File: config.mk
export PLATFORM = ihp-sg13g2
export DESIGN_NAME = aurora_link_sequencer
export DESIGN_NICKNAME = d
export VERILOG_FILES = /design/src/rtl/aurora_seq_pkg.sv /design/src/rtl/aurora_lat_meter.sv /design/src/rtl/aurora_link_sequencer.sv
export SDC_FILE = /design/constraint.sdc
export NUM_CORES = 1
export LEC_CHECK = 0
export ABC_AREA = 1
export BUFFER_PORTS_ARGS = -buffer_cell sg13g2_buf_1
export CORE_MARGIN = 20
export CORE_UTILIZATION = 45
export CTS_CLUSTER_SIZE = 5
export DETAILED_ROUTE_END_ITERATION = 10
export GPL_TIMING_DRIVEN = 0
export PLACE_DENSITY = 0.71
export SLEW_MARGIN = 30
export SYNTH_ARGS = -nofsm -noshare
export SYNTH_HDL_FRONTEND = slang
export SYNTH_SLANG_ARGS = --single-unit
File: constraint.sdc
create_clock -name init_clk -period 3.2 [get_ports init_clk]
set_input_delay 0.48 -clock init_clk [delete_from_list [all_inputs] [get_ports init_clk]]
set_output_delay 0.48 -clock init_clk [all_outputs]
set_load 0.02 [all_outputs]
File: src/rtl/aurora_seq_pkg.sv
// Shared encodings for the Aurora link bring-up sequencer and its latency meter.
package aurora_seq_pkg;

  typedef enum logic [2:0] {
    ST_PMA  = 3'd0,
    ST_RST  = 3'd1,
    ST_WUP  = 3'd2,
    ST_RUN  = 3'd3,
    ST_FAIL = 3'd4
  } seq_state_t;

  localparam int LAT_W = 32;

endpackage

File: src/rtl/aurora_lat_meter.sv
// Link latency meter: armed on RUN entry, counts cycles from the first start rising
// edge to the first stop rising edge, saturating at all-ones.
module aurora_lat_meter
  import aurora_seq_pkg::*;
(
  input  logic             clk,
  input  logic             reset,
  input  logic             arm,
  input  logic             en,
  input  logic             start_in,
  input  logic             stop_in,
  output logic             lat_valid,
  output logic [LAT_W-1:0] lat_cycles
);

  logic             start_d, stop_d, armed, running;
  logic             start_rise, stop_rise;
  logic [LAT_W-1:0] cnt;

  function automatic logic [LAT_W-1:0] sat_inc(input logic [LAT_W-1:0] v);
    return (&v) ? v : v + LAT_W'(1);
  endfunction

  assign start_rise = start_in & ~start_d;
  assign stop_rise  = stop_in & ~stop_d;

  always_ff @(posedge clk) begin
    if (reset) begin
      start_d    <= 1'b0;
      stop_d     <= 1'b0;
      armed      <= 1'b0;
      running    <= 1'b0;
      cnt        <= '0;
      lat_valid  <= 1'b0;
      lat_cycles <= '0;
    end else begin
      start_d <= start_in;
      stop_d  <= stop_in;
      if (arm) begin
        armed      <= 1'b1;
        running    <= 1'b0;
        cnt        <= '0;
        lat_valid  <= 1'b0;
        lat_cycles <= '0;
      end else if (!en) begin
        // Link left RUN: any half-finished measurement is dropped, a finished one is kept.
        armed   <= 1'b0;
        running <= 1'b0;
      end else if (running) begin
        if (stop_rise) begin
          lat_valid  <= 1'b1;
          lat_cycles <= cnt;
          running    <= 1'b0;
          armed      <= 1'b0;
        end else begin
          cnt <= sat_inc(cnt);
        end
      end else if (armed && start_rise) begin
        if (stop_rise) begin
          lat_valid  <= 1'b1;
          lat_cycles <= '0;
          armed      <= 1'b0;
        end else begin
          running <= 1'b1;
          cnt     <= LAT_W'(1);
        end
      end
    end
  end

endmodule

File: src/rtl/aurora_link_sequencer.sv
// Two-core Aurora bring-up sequencer: PMA_INIT/RESET timing, channel-up wait, retries, FAIL.
// Optional latency measurement is compiled in with `define AURORA_SEQ_LATENCY_EN.
module aurora_link_sequencer
  import aurora_seq_pkg::*;
#(
  parameter int PMA_CYCLES  = 160,
  parameter int RST_CYCLES  = 40,
  parameter int WUP_TIMEOUT = 65535,
  parameter int MAX_RETRY   = 3
) (
  input  logic             init_clk,
  input  logic             reset,
  input  logic             restart,
  input  logic             channel_up_0,
  input  logic             channel_up_1,
  input  logic             tx_tvalid_0,
  input  logic             rx_tvalid_1,
  output logic             pma_init,
  output logic             exdes_reset,
  output logic [2:0]       state,
  output logic             link_ok,
  output logic             link_fail,
  output logic [3:0]       retry_cnt,
  output logic             lat_valid,
  output logic [LAT_W-1:0] lat_cycles
);

  localparam int MAX_PH = (PMA_CYCLES > RST_CYCLES)
                          ? ((PMA_CYCLES > WUP_TIMEOUT) ? PMA_CYCLES : WUP_TIMEOUT)
                          : ((RST_CYCLES > WUP_TIMEOUT) ? RST_CYCLES : WUP_TIMEOUT);
  localparam int CNT_W = $clog2(MAX_PH + 1);

  localparam logic [CNT_W-1:0] PMA_LAST  = CNT_W'(PMA_CYCLES - 1);
  localparam logic [CNT_W-1:0] RST_LAST  = CNT_W'(RST_CYCLES - 1);
  localparam logic [CNT_W-1:0] WUP_LAST  = CNT_W'(WUP_TIMEOUT - 1);
  localparam logic [3:0]       RETRY_LIM = 4'(MAX_RETRY);

  seq_state_t       st, nxt;
  logic [CNT_W-1:0] ph_cnt;
  logic [3:0]       retry_nxt;
  logic             both_up, fail_attempt;

  assign both_up = channel_up_0 & channel_up_1;
  assign state   = st;

  always_comb begin
    nxt          = st;
    retry_nxt    = retry_cnt;
    fail_attempt = 1'b0;
    case (st)
      ST_PMA:  if (ph_cnt == PMA_LAST) nxt = ST_RST;
      ST_RST:  if (ph_cnt == RST_LAST) nxt = ST_WUP;
      ST_WUP: begin
        if (both_up)                 nxt = ST_RUN;
        else if (ph_cnt == WUP_LAST) fail_attempt = 1'b1;
      end
      ST_RUN: begin
        // Restart takes precedence over a channel drop in the same cycle.
        if (restart) begin
          nxt       = ST_PMA;
          retry_nxt = '0;
        end else if (!both_up) begin
          fail_attempt = 1'b1;
        end
      end
      ST_FAIL: begin
        if (restart) begin
          nxt       = ST_PMA;
          retry_nxt = '0;
        end
      end
      default: nxt = ST_PMA;
    endcase
    if (fail_attempt) begin
      retry_nxt = retry_cnt + 4'd1;
      nxt       = (retry_nxt == RETRY_LIM) ? ST_FAIL : ST_PMA;
    end
  end

  always_ff @(posedge init_clk) begin
    if (reset) begin
      st          <= ST_PMA;
      ph_cnt      <= '0;
      retry_cnt   <= '0;
      pma_init    <= 1'b1;
      exdes_reset <= 1'b1;
      link_ok     <= 1'b0;
      link_fail   <= 1'b0;
    end else begin
      st        <= nxt;
      retry_cnt <= retry_nxt;
      // Phase counter restarts on every state entry and only runs in the timed states.
      if (nxt != st)
        ph_cnt <= '0;
      else if (st == ST_PMA || st == ST_RST || st == ST_WUP)
        ph_cnt <= ph_cnt + CNT_W'(1);
      pma_init    <= (nxt == ST_PMA);
      exdes_reset <= (nxt inside {ST_PMA, ST_RST, ST_FAIL});
      link_ok     <= (nxt == ST_RUN);
      link_fail   <= (nxt == ST_FAIL);
    end
  end

`ifdef AURORA_SEQ_LATENCY_EN
  logic lat_arm, lat_en;

  assign lat_arm = (nxt == ST_RUN) && (st != ST_RUN);
  assign lat_en  = (st == ST_RUN);

  aurora_lat_meter u_lat_meter (
    .clk       (init_clk),
    .reset     (reset),
    .arm       (lat_arm),
    .en        (lat_en),
    .start_in  (tx_tvalid_0),
    .stop_in   (rx_tvalid_1),
    .lat_valid (lat_valid),
    .lat_cycles(lat_cycles)
  );
`else
  logic unused_tvalid;

  assign unused_tvalid = tx_tvalid_0 ^ rx_tvalid_1;
  assign lat_valid     = 1'b0;
  assign lat_cycles    = '0;
`endif

endmodule
==> flow_metrics.env, run 1 <==
export IMPL_core_sq_um=6060
export IMPL_dp_final_hpwl_mm=4.12
export IMPL_timing_hold_worst_class="flip-flop to flip-flop"
export IMPL_seqPwrFrac=0.727
export IMPL_timing_setup_critical_path_class="input port to flip-flop"
export IMPL_final_min_clock_period_ns=1.59
export IMPL_gp_routability_congestion=0.515
export IMPL_timing_final_hold_violations=0
export IMPL_drv_slew=0
export IMPL_io_buffers=14
export IMPL_htreeDepth=2
export IMPL_synth_flop_cell="sg13g2_dfrbpq_1"
export IMPL_synth_top_cells_by_count="35 x sg13g2_buf_1, 31 x sg13g2_nor2_1, 27 x sg13g2_nand2_1"
export IMPL_ys_seq_area_frac=0.435
export IMPL_netlist_area_leader_share=0.435
export IMPL_status="finished, final reports clean"
export IMPL_first_pass_grt_wire_length_mm=7.80
export IMPL_path_delay_family="simple AND/OR/NAND/NOR gates"
export IMPL_grt_start_max_net_pins=9
export IMPL_cts_sinks=26
export IMPL_synth_most_common_cell="sg13g2_buf_1"
export IMPL_power_clock_fraction=0.203
export IMPL_cp_num_buf_inv=5
export IMPL_flow_area_growth_from_synthesis_pct=21.2
export IMPL_layout_filler_cells=356
export IMPL_firstDrtPassIters=4
export IMPL_full_die_area_sq_um=14600
export IMPL_antenna_cells_inserted=0
export IMPL_yosys_register_bits=26
export IMPL_cts_made_buffers=5
export IMPL_layout_drive_gt1_share=0.0525
export IMPL_drc_errors=0
export IMPL_intPower_uw=510
export IMPL_clock_tree_from_tritoncts="built"
export IMPL_yosysWarningCount=1
export IMPL_crit_arrival_ns=1.65
export IMPL_clkTransAtPathRegs_ns=0.05
export IMPL_rsz0062_at_grt="no"
export IMPL_worstPathRequired_ns=3.26
export IMPL_synth_area_per_cell_sq_um=13.1
export IMPL_floorplan_tapcells=0
export IMPL_cts_resized_gates=0
export IMPL_globalRoute_totalOverflow=0
export IMPL_max_cap_violations=0
export IMPL_timing_final_crit_share=0.496
export IMPL_max_slew_worst_pin_slew_ns=0.248
export IMPL_share_comb_of_total_power=0.070
export IMPL_vdd_ir_drop_max_mv=1.72
export IMPL_post_cts_setup_buffers=0
export IMPL_clockBufferDepth=2
export IMPL_crit_chain="buf_1, inv_1, o21ai_1, nor2_1, inv_1, nand2_1, a21oi_1, nand2_1, nor2_1, nand2_2, buf_4, buf_1, nor2b_1"
export IMPL_timing_slew_headroom=0.901
export IMPL_netSwitchingPower_uw=93.8
export IMPL_endpoint_kind="flip-flop"
export IMPL_critical_path_peak_fanout=8
export IMPL_fmaxAchievable_mhz=630
export IMPL_post_dp_cell_area_sq_um=3470
export IMPL_synth_area_leaders="sg13g2_dfrbpq_1 43%, sg13g2_buf_1 8.7%, sg13g2_nor2_1 7.7%"
export IMPL_largest_area_contributor_in_the_netlist="sg13g2_dfrbpq_1"
export IMPL_routed_via_count=1334
export IMPL_crit_slowest_cell="sg13g2_buf_1"
export IMPL_num_rows=20
export IMPL_leakagePower_uw=0.164
export IMPL_pins_over_their_fanout_limit=0
export IMPL_fp_dieH_um=121
export IMPL_initial_utilization=0.483
export IMPL_timing_clock_skew_ns=0.00293
export IMPL_crit_path_max_incr_delay_ns=0.15
export IMPL_postRouteAntennaNets=0
export IMPL_initial_antenna_violation_count=0
export IMPL_synth_cell_type_count=22
export IMPL_globalRouteTotalUtil=0.0480
export IMPL_nNetsFinal=312
export IMPL_post_cts_hold_buffer_count=0
export IMPL_p_total_uw=604
export IMPL_netlist_area_sq_um=2930
export IMPL_switching_share_of_total_power=0.155
export IMPL_floorplan_die_width_um=121
export IMPL_timing_hold_ws_ns=0.357
export IMPL_post_synth_inst_count=224
export IMPL_critPathLaunchType="input port"
export IMPL_pin_count=51
export IMPL_drt_wl_total_mm=4.78
export IMPL_first_global_vias=1381
export IMPL_initialDrtViolationCount=52
export IMPL_layout_cell_area_non_filler_sq_um=3550
export IMPL_power_per_cell_area_nw_per_um2=170
export IMPL_worst_skew_pair_late_latency_ns=0.19
export IMPL_final_setup_viol_count=0
export IMPL_cts_root_buf="sg13g2_buf_4"
export IMPL_detail_route_vias_per_cell=4.37
export IMPL_timing_setup_tns_ns=0
export IMPL_routed_wire_length_per_instance_um=15.7
-- power groups by stage --
stage,logic (uW),clock network [uW],registers (uW)
after global placement,38.3,0,445
final,42.1,122,439
after CTS,39.1,128,439
after global routing,47.2,140,438
after floorplan,35.4,0,445
after detailed placement,39.0,0,445
-- logic make-up (layout without fill, tap and decap cells) --
| family | after synthesis | in the layout | share of synthesized area |
|---|---|---|---|
| buffers and inverters | 58 | 82 | 0.133 |
| XOR/XNOR | 11 | 11 | 0.0545 |
| AND/OR/NAND/NOR | 108 | 108 | 0.309 |
| other | 2 | 59 | 0.00496 |
| AO/OA/AOI/OAI | 19 | 19 | 0.0638 |
| flip-flops | 26 | 26 | 0.435 |
-- sequential cells by signal, indices dropped and copies added (netlist names) --
register,flops
pma_init,1
retry_cnt,4
link_ok,1
state,3
exdes_reset,1
ph_cnt,16
-- per-layer routing --
metal   wire [um]  part of all wire  GRT usage
Metal5          0                 0          0
Metal4         71             0.015          0
Metal3       2090              0.44     0.0761
Metal2       2620              0.55      0.121
-- cell usage in the layout, fill, tap and decap left out --
cell type and count:
sg13g2_a21oi_1 11, sg13g2_a21oi_2 1, sg13g2_a22oi_1 5, sg13g2_buf_1 52, sg13g2_buf_4 6, sg13g2_dfrbpq_1 26, sg13g2_inv_1 24, sg13g2_nand2_1 27
sg13g2_nand2_2 3, sg13g2_nand3_1 10, sg13g2_nand4_1 2, sg13g2_nor2_1 31, sg13g2_nor2_2 2, sg13g2_nor2b_1 22, sg13g2_nor2b_2 3, sg13g2_nor3_1 7
sg13g2_nor3_2 1, sg13g2_o21ai_1 2, sg13g2_tiehi 26, sg13g2_tielo 33, sg13g2_xnor2_1 6, sg13g2_xor2_1 5
-- path summary, 6_finish.rpt --
path                                      to  slack, ns  cells past startpoint          from
worst max register to register     ph_cnt[6]       1.65                     13      state[2]
worst min-delay path            retry_cnt[3]       0.36                      2  retry_cnt[3]
worst min register to register  retry_cnt[3]       0.36                      2  retry_cnt[3]
worst max-delay path               ph_cnt[6]       1.61                     13       restart
-- worst reg2reg max path: stages (launching register included) --
cell and delay, ns:
sg13g2_dfrbpq_1 0.18, sg13g2_buf_1 0.16, sg13g2_nor2_1 0.09, sg13g2_o21ai_1 0.07, sg13g2_nor2_1 0.08, sg13g2_inv_1 0.06, sg13g2_nand2_1 0.08, sg13g2_a21oi_1 0.08
sg13g2_nand2_1 0.06, sg13g2_nor2_1 0.08, sg13g2_nand2_2 0.14, sg13g2_buf_4 0.12, sg13g2_buf_1 0.15, sg13g2_nor2b_1 0.08
-- final cells by class --
| cell class | count | area, sq um | share of cell area |
|---|---|---|---|
| sequential | 26 | 1270 | 0.359 |
| multi-input combinational | 138 | 1250 | 0.353 |
| tie | 59 | 428 | 0.121 |
| buffer | 36 | 269 | 0.0757 |
| timing repair buffer | 17 | 123 | 0.0348 |
| inverter | 22 | 120 | 0.0337 |
| clock buffer | 5 | 72.6 | 0.0204 |
| clock inverter | 2 | 10.9 | 0.00307 |
-- through the flow --
stage / setup slack, ns / cells / util
floorplan: 1.87 / 281 / -
global placement: 1.64 / 295 / 0.568
detailed placement: 1.45 / 298 / 0.572
CTS: 1.65 / 305 / 0.586
global route: 1.50 / 305 / 0.586
finish: 1.61 / 305 / 0.586
Note: power is estimated with default switching activity, not from simulation.
==> run 2, diff against run 1 <==
--- a/config.mk
+++ b/config.mk
@@ -12,7 +12,7 @@
 export CTS_CLUSTER_SIZE = 5
 export DETAILED_ROUTE_END_ITERATION = 10
 export GPL_TIMING_DRIVEN = 0
-export PLACE_DENSITY = 0.71
+export PLACE_DENSITY = 0.73
 export SLEW_MARGIN = 30
 export SYNTH_ARGS = -nofsm -noshare
 export SYNTH_HDL_FRONTEND = slang
==> constraint.sdc (replaced) <==
create_clock -name init_clk -period 1.35 [get_ports init_clk]
set_input_delay 0.2025 -clock init_clk [delete_from_list [all_inputs] [get_ports init_clk]]
set_output_delay 0.2025 -clock init_clk [all_outputs]
set_load 0.02 [all_outputs]
==> run 2 against run 1 <==
Net effect: register-to-register slack got worse by 1.6 ns; critical path depth stayed put; worst hold slack worse by 0.19 ns; sequential power is 140% higher; first-iteration DRC count up 40%; worst setup slack lost 1.6 ns; combinational power increased to 2.7 times the previous value; global-route usage is 0.17 points higher; wire length rose by 10%; cell count up 4.3%; critical endpoint unchanged; highest routed layer unchanged.
==> flow_metrics.env, run 2 (same netlist as run 1, synthesis figures left out) <==
export IMPL_power_clock_fraction=0.207
export IMPL_mostFrequentLayoutCell="sg13g2_buf_1"
export IMPL_initialDrtViolationCount=73
export IMPL_netSwitchingPower_uw=239
export IMPL_first_global_vias=1339
export IMPL_status="finished, final reports clean"
export IMPL_postRouteAntennaNets=0
export IMPL_core_sq_um=6060
export IMPL_ff2ff_setup_slack_ns=0.03
export IMPL_p_total_uw=1460
export IMPL_layout_filler_cells=349
export IMPL_timing_setup_critical_path_class="flip-flop to flip-flop"
export IMPL_dpl_cell_count=298
export IMPL_rsz0062_at_grt="yes"
export IMPL_fmaxAchievable_mhz=760
export IMPL_finalNonFillerCells=318
export IMPL_gp_routability_congestion=0.516
export IMPL_grt_start_max_net_pins=9
export IMPL_initial_utilization=0.483
export IMPL_antenna_cells_inserted=0
export IMPL_first_pass_grt_wire_length_mm=7.84
export IMPL_globalRouteTotalUtil=0.0497
export IMPL_post_dp_cell_area_sq_um=3470
export IMPL_cts_sinks=26
export IMPL_max_flop_register="ph_cnt"
export IMPL_worst_skew_pair_late_latency_ns=0.20
export IMPL_largest_reg_flops=16
export IMPL_crit_arrival_ns=1.40
export IMPL_drt_wl_total_mm=5.28
export IMPL_hold_path_depth=2
export IMPL_pin_count=51
export IMPL_power_per_cell_area_nw_per_um2=384
export IMPL_drc_errors=0
export IMPL_globalRoute_totalOverflow=0
export IMPL_switching_share_of_total_power=0.163
export IMPL_endpoint_kind="flip-flop"
export IMPL_flow_area_growth_from_synthesis_pct=30.0
export IMPL_dp_final_hpwl_mm=4.17
export IMPL_firstDrtPassIters=4
export IMPL_timing_setup_tns_ns=0
export IMPL_floorplan_die_width_um=121
export IMPL_htreeDepth=2
export IMPL_seqPwrFrac=0.715
export IMPL_clockBufferDepth=2
export IMPL_layout_cell_area_non_filler_sq_um=3810
export IMPL_hold_path_startpoint="reset"
export IMPL_clkTransAtPathRegs_ns=0.05
export IMPL_final_setup_viol_count=0
export IMPL_fin_util=0.628
export IMPL_layout_drive_gt1_share=0.167
export IMPL_num_rows=20
export IMPL_routed_wire_length_per_instance_um=16.6
export IMPL_max_slew_worst_pin_slew_ns=0.158
export IMPL_vdd_ir_drop_max_mv=6.18
export IMPL_timing_hold_worst_class="input port to flip-flop"
export IMPL_share_comb_of_total_power=0.078
export IMPL_critical_path_peak_fanout=8
export IMPL_clock_tree_from_tritoncts="built"
export IMPL_floorplan_tapcells=0
export IMPL_timing_final_crit_share=0.975
export IMPL_drv_slew=0
export IMPL_io_buffers=14
export IMPL_full_die_area_sq_um=14600
export IMPL_worst_hold_path_endpoint="link_ok"
export IMPL_leakagePower_uw=0.152
export IMPL_final_min_clock_period_ns=1.32
export IMPL_cts_made_buffers=5
export IMPL_worstPathRequired_ns=1.43
export IMPL_cts_root_buf="sg13g2_buf_4"
export IMPL_wl_metal2_mm=3.00
export IMPL_most_common_layout_cells="60 x sg13g2_buf_1, 33 x sg13g2_tielo, 27 x sg13g2_nor2_1"
export IMPL_detail_route_vias_per_cell=4.44
export IMPL_timing_slew_headroom=0.937
export IMPL_nNetsFinal=325
export IMPL_reg2reg_to="ph_cnt[6]"
export IMPL_route_metal3_wl_mm=2.16
export IMPL_fp_dieH_um=121
export IMPL_rr_worst_depth=13
export IMPL_routed_wl_metal4_um=121
export IMPL_timing_clock_skew_ns=0.00290
export IMPL_routed_via_count=1412
export IMPL_initial_antenna_violation_count=0
export IMPL_worst_r2r_startpoint="state[0]"
export IMPL_critPathLaunchType="flip-flop"
export IMPL_intPower_uw=1220
export IMPL_max_cap_violations=0
export IMPL_pins_over_their_fanout_limit=0
export IMPL_timing_final_hold_violations=0
## run 2: power groups by stage
| stage | clock [uW] | sequential [uW] | combinational (uW) |
|---|---|---|---|
| 2_1_floorplan | 0 | 1050 | 84.0 |
| 3_3_place_gp | 0 | 1050 | 90.6 |
| 3_5_place_dp | 0 | 1050 | 93.5 |
| 4_1_cts | 310 | 1040 | 95.4 |
| 5_1_grt | 339 | 1040 | 127 |
| 6_report | 302 | 1040 | 114 |
## run 2: layout make-up
type,instances,area (sq um),share of cell area
flip-flops and latches,26,1300,0.343
multi-input cells,138,1300,0.341
tie cells,59,428,0.112
repair buffers,30,292,0.0767
plain buffers,36,278,0.0729
inverters,22,123,0.0324
clock buffers,5,72.6,0.0191
clock inverters,2,10.9,0.00286
## run 2: how the worst max path moves through the flow
stage             start          to  slack [ns]
6_report       state[0]   ph_cnt[6]        0.03
2_1_floorplan  state[2]  ph_cnt[15]        0.11
3_5_place_dp   state[2]   ph_cnt[6]       -0.22
4_1_cts        state[2]   ph_cnt[6]       0.007
3_3_place_gp   state[2]  ph_cnt[15]       -0.01
5_1_grt        state[0]  ph_cnt[12]       -0.06
## run 2: what timing repair did
| action | 4_1_cts | 5_1_grt |
|---|---|---|
| hold buffers | 0 | 0 |
| setup endpoints to repair | 10 | 16 |
| setup buffers | 4 | 9 |
| gates resized for setup | 7 | 36 |
| pin swaps | 3 | 12 |
## run 2: worst max-delay path, stage by stage (launching register included)
cell             delay [ns]
sg13g2_dfrbpq_2        0.21
sg13g2_inv_2           0.07
sg13g2_nand2_1         0.09
sg13g2_nor2_1          0.07
sg13g2_nand2_1         0.07
sg13g2_nor2b_1         0.09
sg13g2_a21oi_1         0.08
sg13g2_nand3_1         0.05
sg13g2_nand2_1         0.08
sg13g2_nor2_2          0.07
sg13g2_nand2_2         0.10
sg13g2_buf_8           0.10
sg13g2_buf_16          0.08
sg13g2_nor2b_1         0.05
## run 2: metal layers
layer / global-route usage / share of wire
Metal5: 0 / 0
Metal4: 0 / 0.023
Metal3: 0.0733 / 0.41
Metal2: 0.133 / 0.57
## run 2: per-stage QoR
stage          setup slack (ns)  hold WS, ns
6_report                 0.0335        0.169
5_1_grt                 -0.0583        0.162
4_1_cts                 0.00740        0.165
3_5_place_dp             -0.220        0.345
3_3_place_gp            -0.0138        0.348
2_1_floorplan             0.107        0.336
==> run 3, diff against run 2 <==
--- a/config.mk
+++ b/config.mk
@@ -7,12 +7,15 @@
 export LEC_CHECK = 0
 export ABC_AREA = 1
 export BUFFER_PORTS_ARGS = -buffer_cell sg13g2_buf_1
+export CELL_PAD_IN_SITES_DETAIL_PLACEMENT = 1
+export CELL_PAD_IN_SITES_GLOBAL_PLACEMENT = 1
 export CORE_MARGIN = 20
-export CORE_UTILIZATION = 45
+export CORE_UTILIZATION = 36
+export CTS_BUF_LIST = sg13g2_buf_4 sg13g2_buf_8
 export CTS_CLUSTER_SIZE = 5
 export DETAILED_ROUTE_END_ITERATION = 10
 export GPL_TIMING_DRIVEN = 0
-export PLACE_DENSITY = 0.73
+export PLACE_DENSITY_LB_ADDON = 0.1
 export SLEW_MARGIN = 30
 export SYNTH_ARGS = -nofsm -noshare
 export SYNTH_HDL_FRONTEND = slang
==> run 3 against run 2 <==
Net effect: cell count grew 2.2%; critical path type unchanged; sequential power is essentially flat; via count increased by 3.4%; die area rose by 16%; highest routed layer unchanged.
==> flow_metrics.env, run 3 (same netlist as run 1, synthesis figures left out) <==
export IMPL_pin_count=51
export IMPL_crit_arrival_ns=1.36
export IMPL_layout_cell_area_non_filler_sq_um=3880
export IMPL_drt_wl_total_mm=5.94
export IMPL_pins_over_their_fanout_limit=0
export IMPL_final_critical_path_setup_slack_ns=0.0733
export IMPL_floorplan_die_width_um=130
export IMPL_floorplan_tapcells=0
export IMPL_timing_slew_headroom=0.930
export IMPL_cts_sinks=26
export IMPL_final_min_clock_period_ns=1.28
export IMPL_rsz0062_at_grt="yes"
export IMPL_netSwitchingPower_uw=251
export IMPL_layout_filler_cells=607
export IMPL_timing_final_crit_share=0.946
export IMPL_antenna_cells_inserted=0
export IMPL_switching_share_of_total_power=0.171
export IMPL_drc_errors=0
export IMPL_status="finished, final reports clean"
export IMPL_leakagePower_uw=0.224
export IMPL_routed_wire_length_per_instance_um=18.3
export IMPL_worst_r2r_startpoint="state[0]"
export IMPL_worst_skew_pair_late_latency_ns=0.20
export IMPL_seqPwrFrac=0.707
export IMPL_max_flop_register="ph_cnt"
export IMPL_first_global_vias=1528
export IMPL_ff2ff_setup_slack_ns=0.07
export IMPL_share_comb_of_total_power=0.080
export IMPL_layout_drive_gt1_share=0.166
export IMPL_reg2reg_to="ph_cnt[6]"
export IMPL_postRouteAntennaNets=0
export IMPL_gp_routability_congestion=0.512
export IMPL_full_die_area_sq_um=16900
export IMPL_final_setup_viol_count=0
export IMPL_cts_made_buffers=5
export IMPL_timing_setup_critical_path_class="flip-flop to flip-flop"
export IMPL_core_sq_um=7800
export IMPL_crit_path_end="ph_cnt[6]"
export IMPL_firstDrtPassIters=4
export IMPL_finalNonFillerCells=325
export IMPL_max_slew_worst_pin_slew_ns=0.175
export IMPL_nNetsFinal=332
export IMPL_most_common_layout_cells="65 x sg13g2_buf_1, 33 x sg13g2_tielo, 26 x sg13g2_tiehi"
export IMPL_globalRouteTotalUtil=0.0487
export IMPL_max_cap_violations=0
export IMPL_num_rows=23
export IMPL_first_pass_grt_wire_length_mm=9.27
export IMPL_timing_clock_skew_ns=0.00780
export IMPL_critPathLaunch="state[0]"
export IMPL_timing_hold_worst_class="input port to flip-flop"
export IMPL_power_clock_fraction=0.213
export IMPL_routed_via_count=1460
export IMPL_fmaxAchievable_mhz=783
export IMPL_flow_area_growth_from_synthesis_pct=32.5
export IMPL_fp_dieH_um=130
export IMPL_initial_antenna_violation_count=0
export IMPL_endpoint_kind="flip-flop"
export IMPL_mostFrequentLayoutCell="sg13g2_buf_1"
export IMPL_clock_tree_from_tritoncts="built"
export IMPL_globalRoute_totalOverflow=0
export IMPL_initialDrtViolationCount=56
export IMPL_drv_slew=0
export IMPL_largest_reg_flops=16
export IMPL_timing_final_hold_violations=0
export IMPL_grt_start_max_net_pins=9
export IMPL_worstPathRequired_ns=1.43
export IMPL_rr_worst_depth=12
export IMPL_detail_route_vias_per_cell=4.49
export IMPL_placement_setup_slack_ns=-0.262
export IMPL_critPathLaunchType="flip-flop"
export IMPL_post_dp_cell_area_sq_um=3470
export IMPL_dpl_cell_count=298
export IMPL_htreeDepth=2
export IMPL_cts_root_buf="sg13g2_buf_4"
export IMPL_critical_path_peak_fanout=8
export IMPL_power_per_cell_area_nw_per_um2=380
export IMPL_clkTransAtPathRegs_ns=0.05
export IMPL_intPower_uw=1220
export IMPL_clockBufferDepth=2
export IMPL_dp_final_hpwl_mm=4.84
export IMPL_initial_utilization=0.375
export IMPL_vdd_ir_drop_max_mv=3.34
export IMPL_io_buffers=14
run 3: changes by cell type in the layout (fill, tap and decap cells not counted), sizes merged:
cell,before,now
buf,71,78
run 3: worst min-delay path by stage:
stage	startpoint	endpoint	slack [ns]	cells after the start
floorplan	ph_cnt[2]	ph_cnt[2]	0.34	2
global placement	retry_cnt[3]	retry_cnt[3]	0.35	2
detailed placement	retry_cnt[3]	retry_cnt[3]	0.36	2
CTS	reset	retry_cnt[2]	0.18	2
global route	reset	retry_cnt[2]	0.18	2
finish	reset	retry_cnt[2]	0.19	2
run 3: area by class of cell:
| class | instances | area (sq um) | share of cell area |
|---|---|---|---|
| inverters | 22 | 123 | 0.0318 |
| clock inverters | 2 | 10.9 | 0.00281 |
| multi-input cells | 138 | 1320 | 0.341 |
| repair buffers | 37 | 352 | 0.0907 |
| plain buffers | 36 | 278 | 0.0716 |
| clock buffers | 5 | 72.6 | 0.0187 |
| flip-flops and latches | 26 | 1290 | 0.333 |
| tie cells | 59 | 428 | 0.110 |
run 3: timing repair:
item	4_1_cts	5_1_grt
setup endpoints to repair	13	18
pin swaps	4	11
gates resized for setup	9	32
hold buffers	0	0
cloned	0	0
setup buffers	4	16
run 3: metrics by stage:
step	setup TNS [ns]	total power (uW)	hold WS (ns)	util
after global placement	-0.328	1150	0.346	0.441
after CTS	0	1470	0.182	0.463
after global routing	-0.151	1530	0.183	0.497
after detailed placement	-2.20	1150	0.360	0.444
after floorplan	0	1140	0.336	-
final	0	1470	0.187	0.497
run 3: metal layers:
layer / track usage / wire length [um] / vias to the layer above
Metal4: 0 / 111 / 0
Metal5: 0 / 0 / -
Metal1: - / - / 829
Metal3: 0.0745 / 2600 / 20
Metal2: 0.127 / 3240 / 611
run 3: power groups by stage:
stage	clock [uW]	sequential, uW	combinational (uW)
after floorplan	0	1050	84.0
after global placement	0	1050	91.8
after detailed placement	0	1050	95.0
after CTS	331	1040	96.9
after global routing	362	1040	131
final	314	1040	118
run 3: critical path, cell delays in order, from the launching register on:
cell	delay, ns
sg13g2_dfrbpq_2	0.21
sg13g2_inv_2	0.06
sg13g2_o21ai_1	0.13
sg13g2_nor2_2	0.07
sg13g2_inv_1	0.05
sg13g2_nand2_1	0.08
sg13g2_a21oi_1	0.10
sg13g2_nand2_1	0.06
sg13g2_nor2_1	0.09
sg13g2_nand2_2	0.09
sg13g2_buf_8	0.09
sg13g2_buf_16	0.07
sg13g2_nor2b_1	0.05
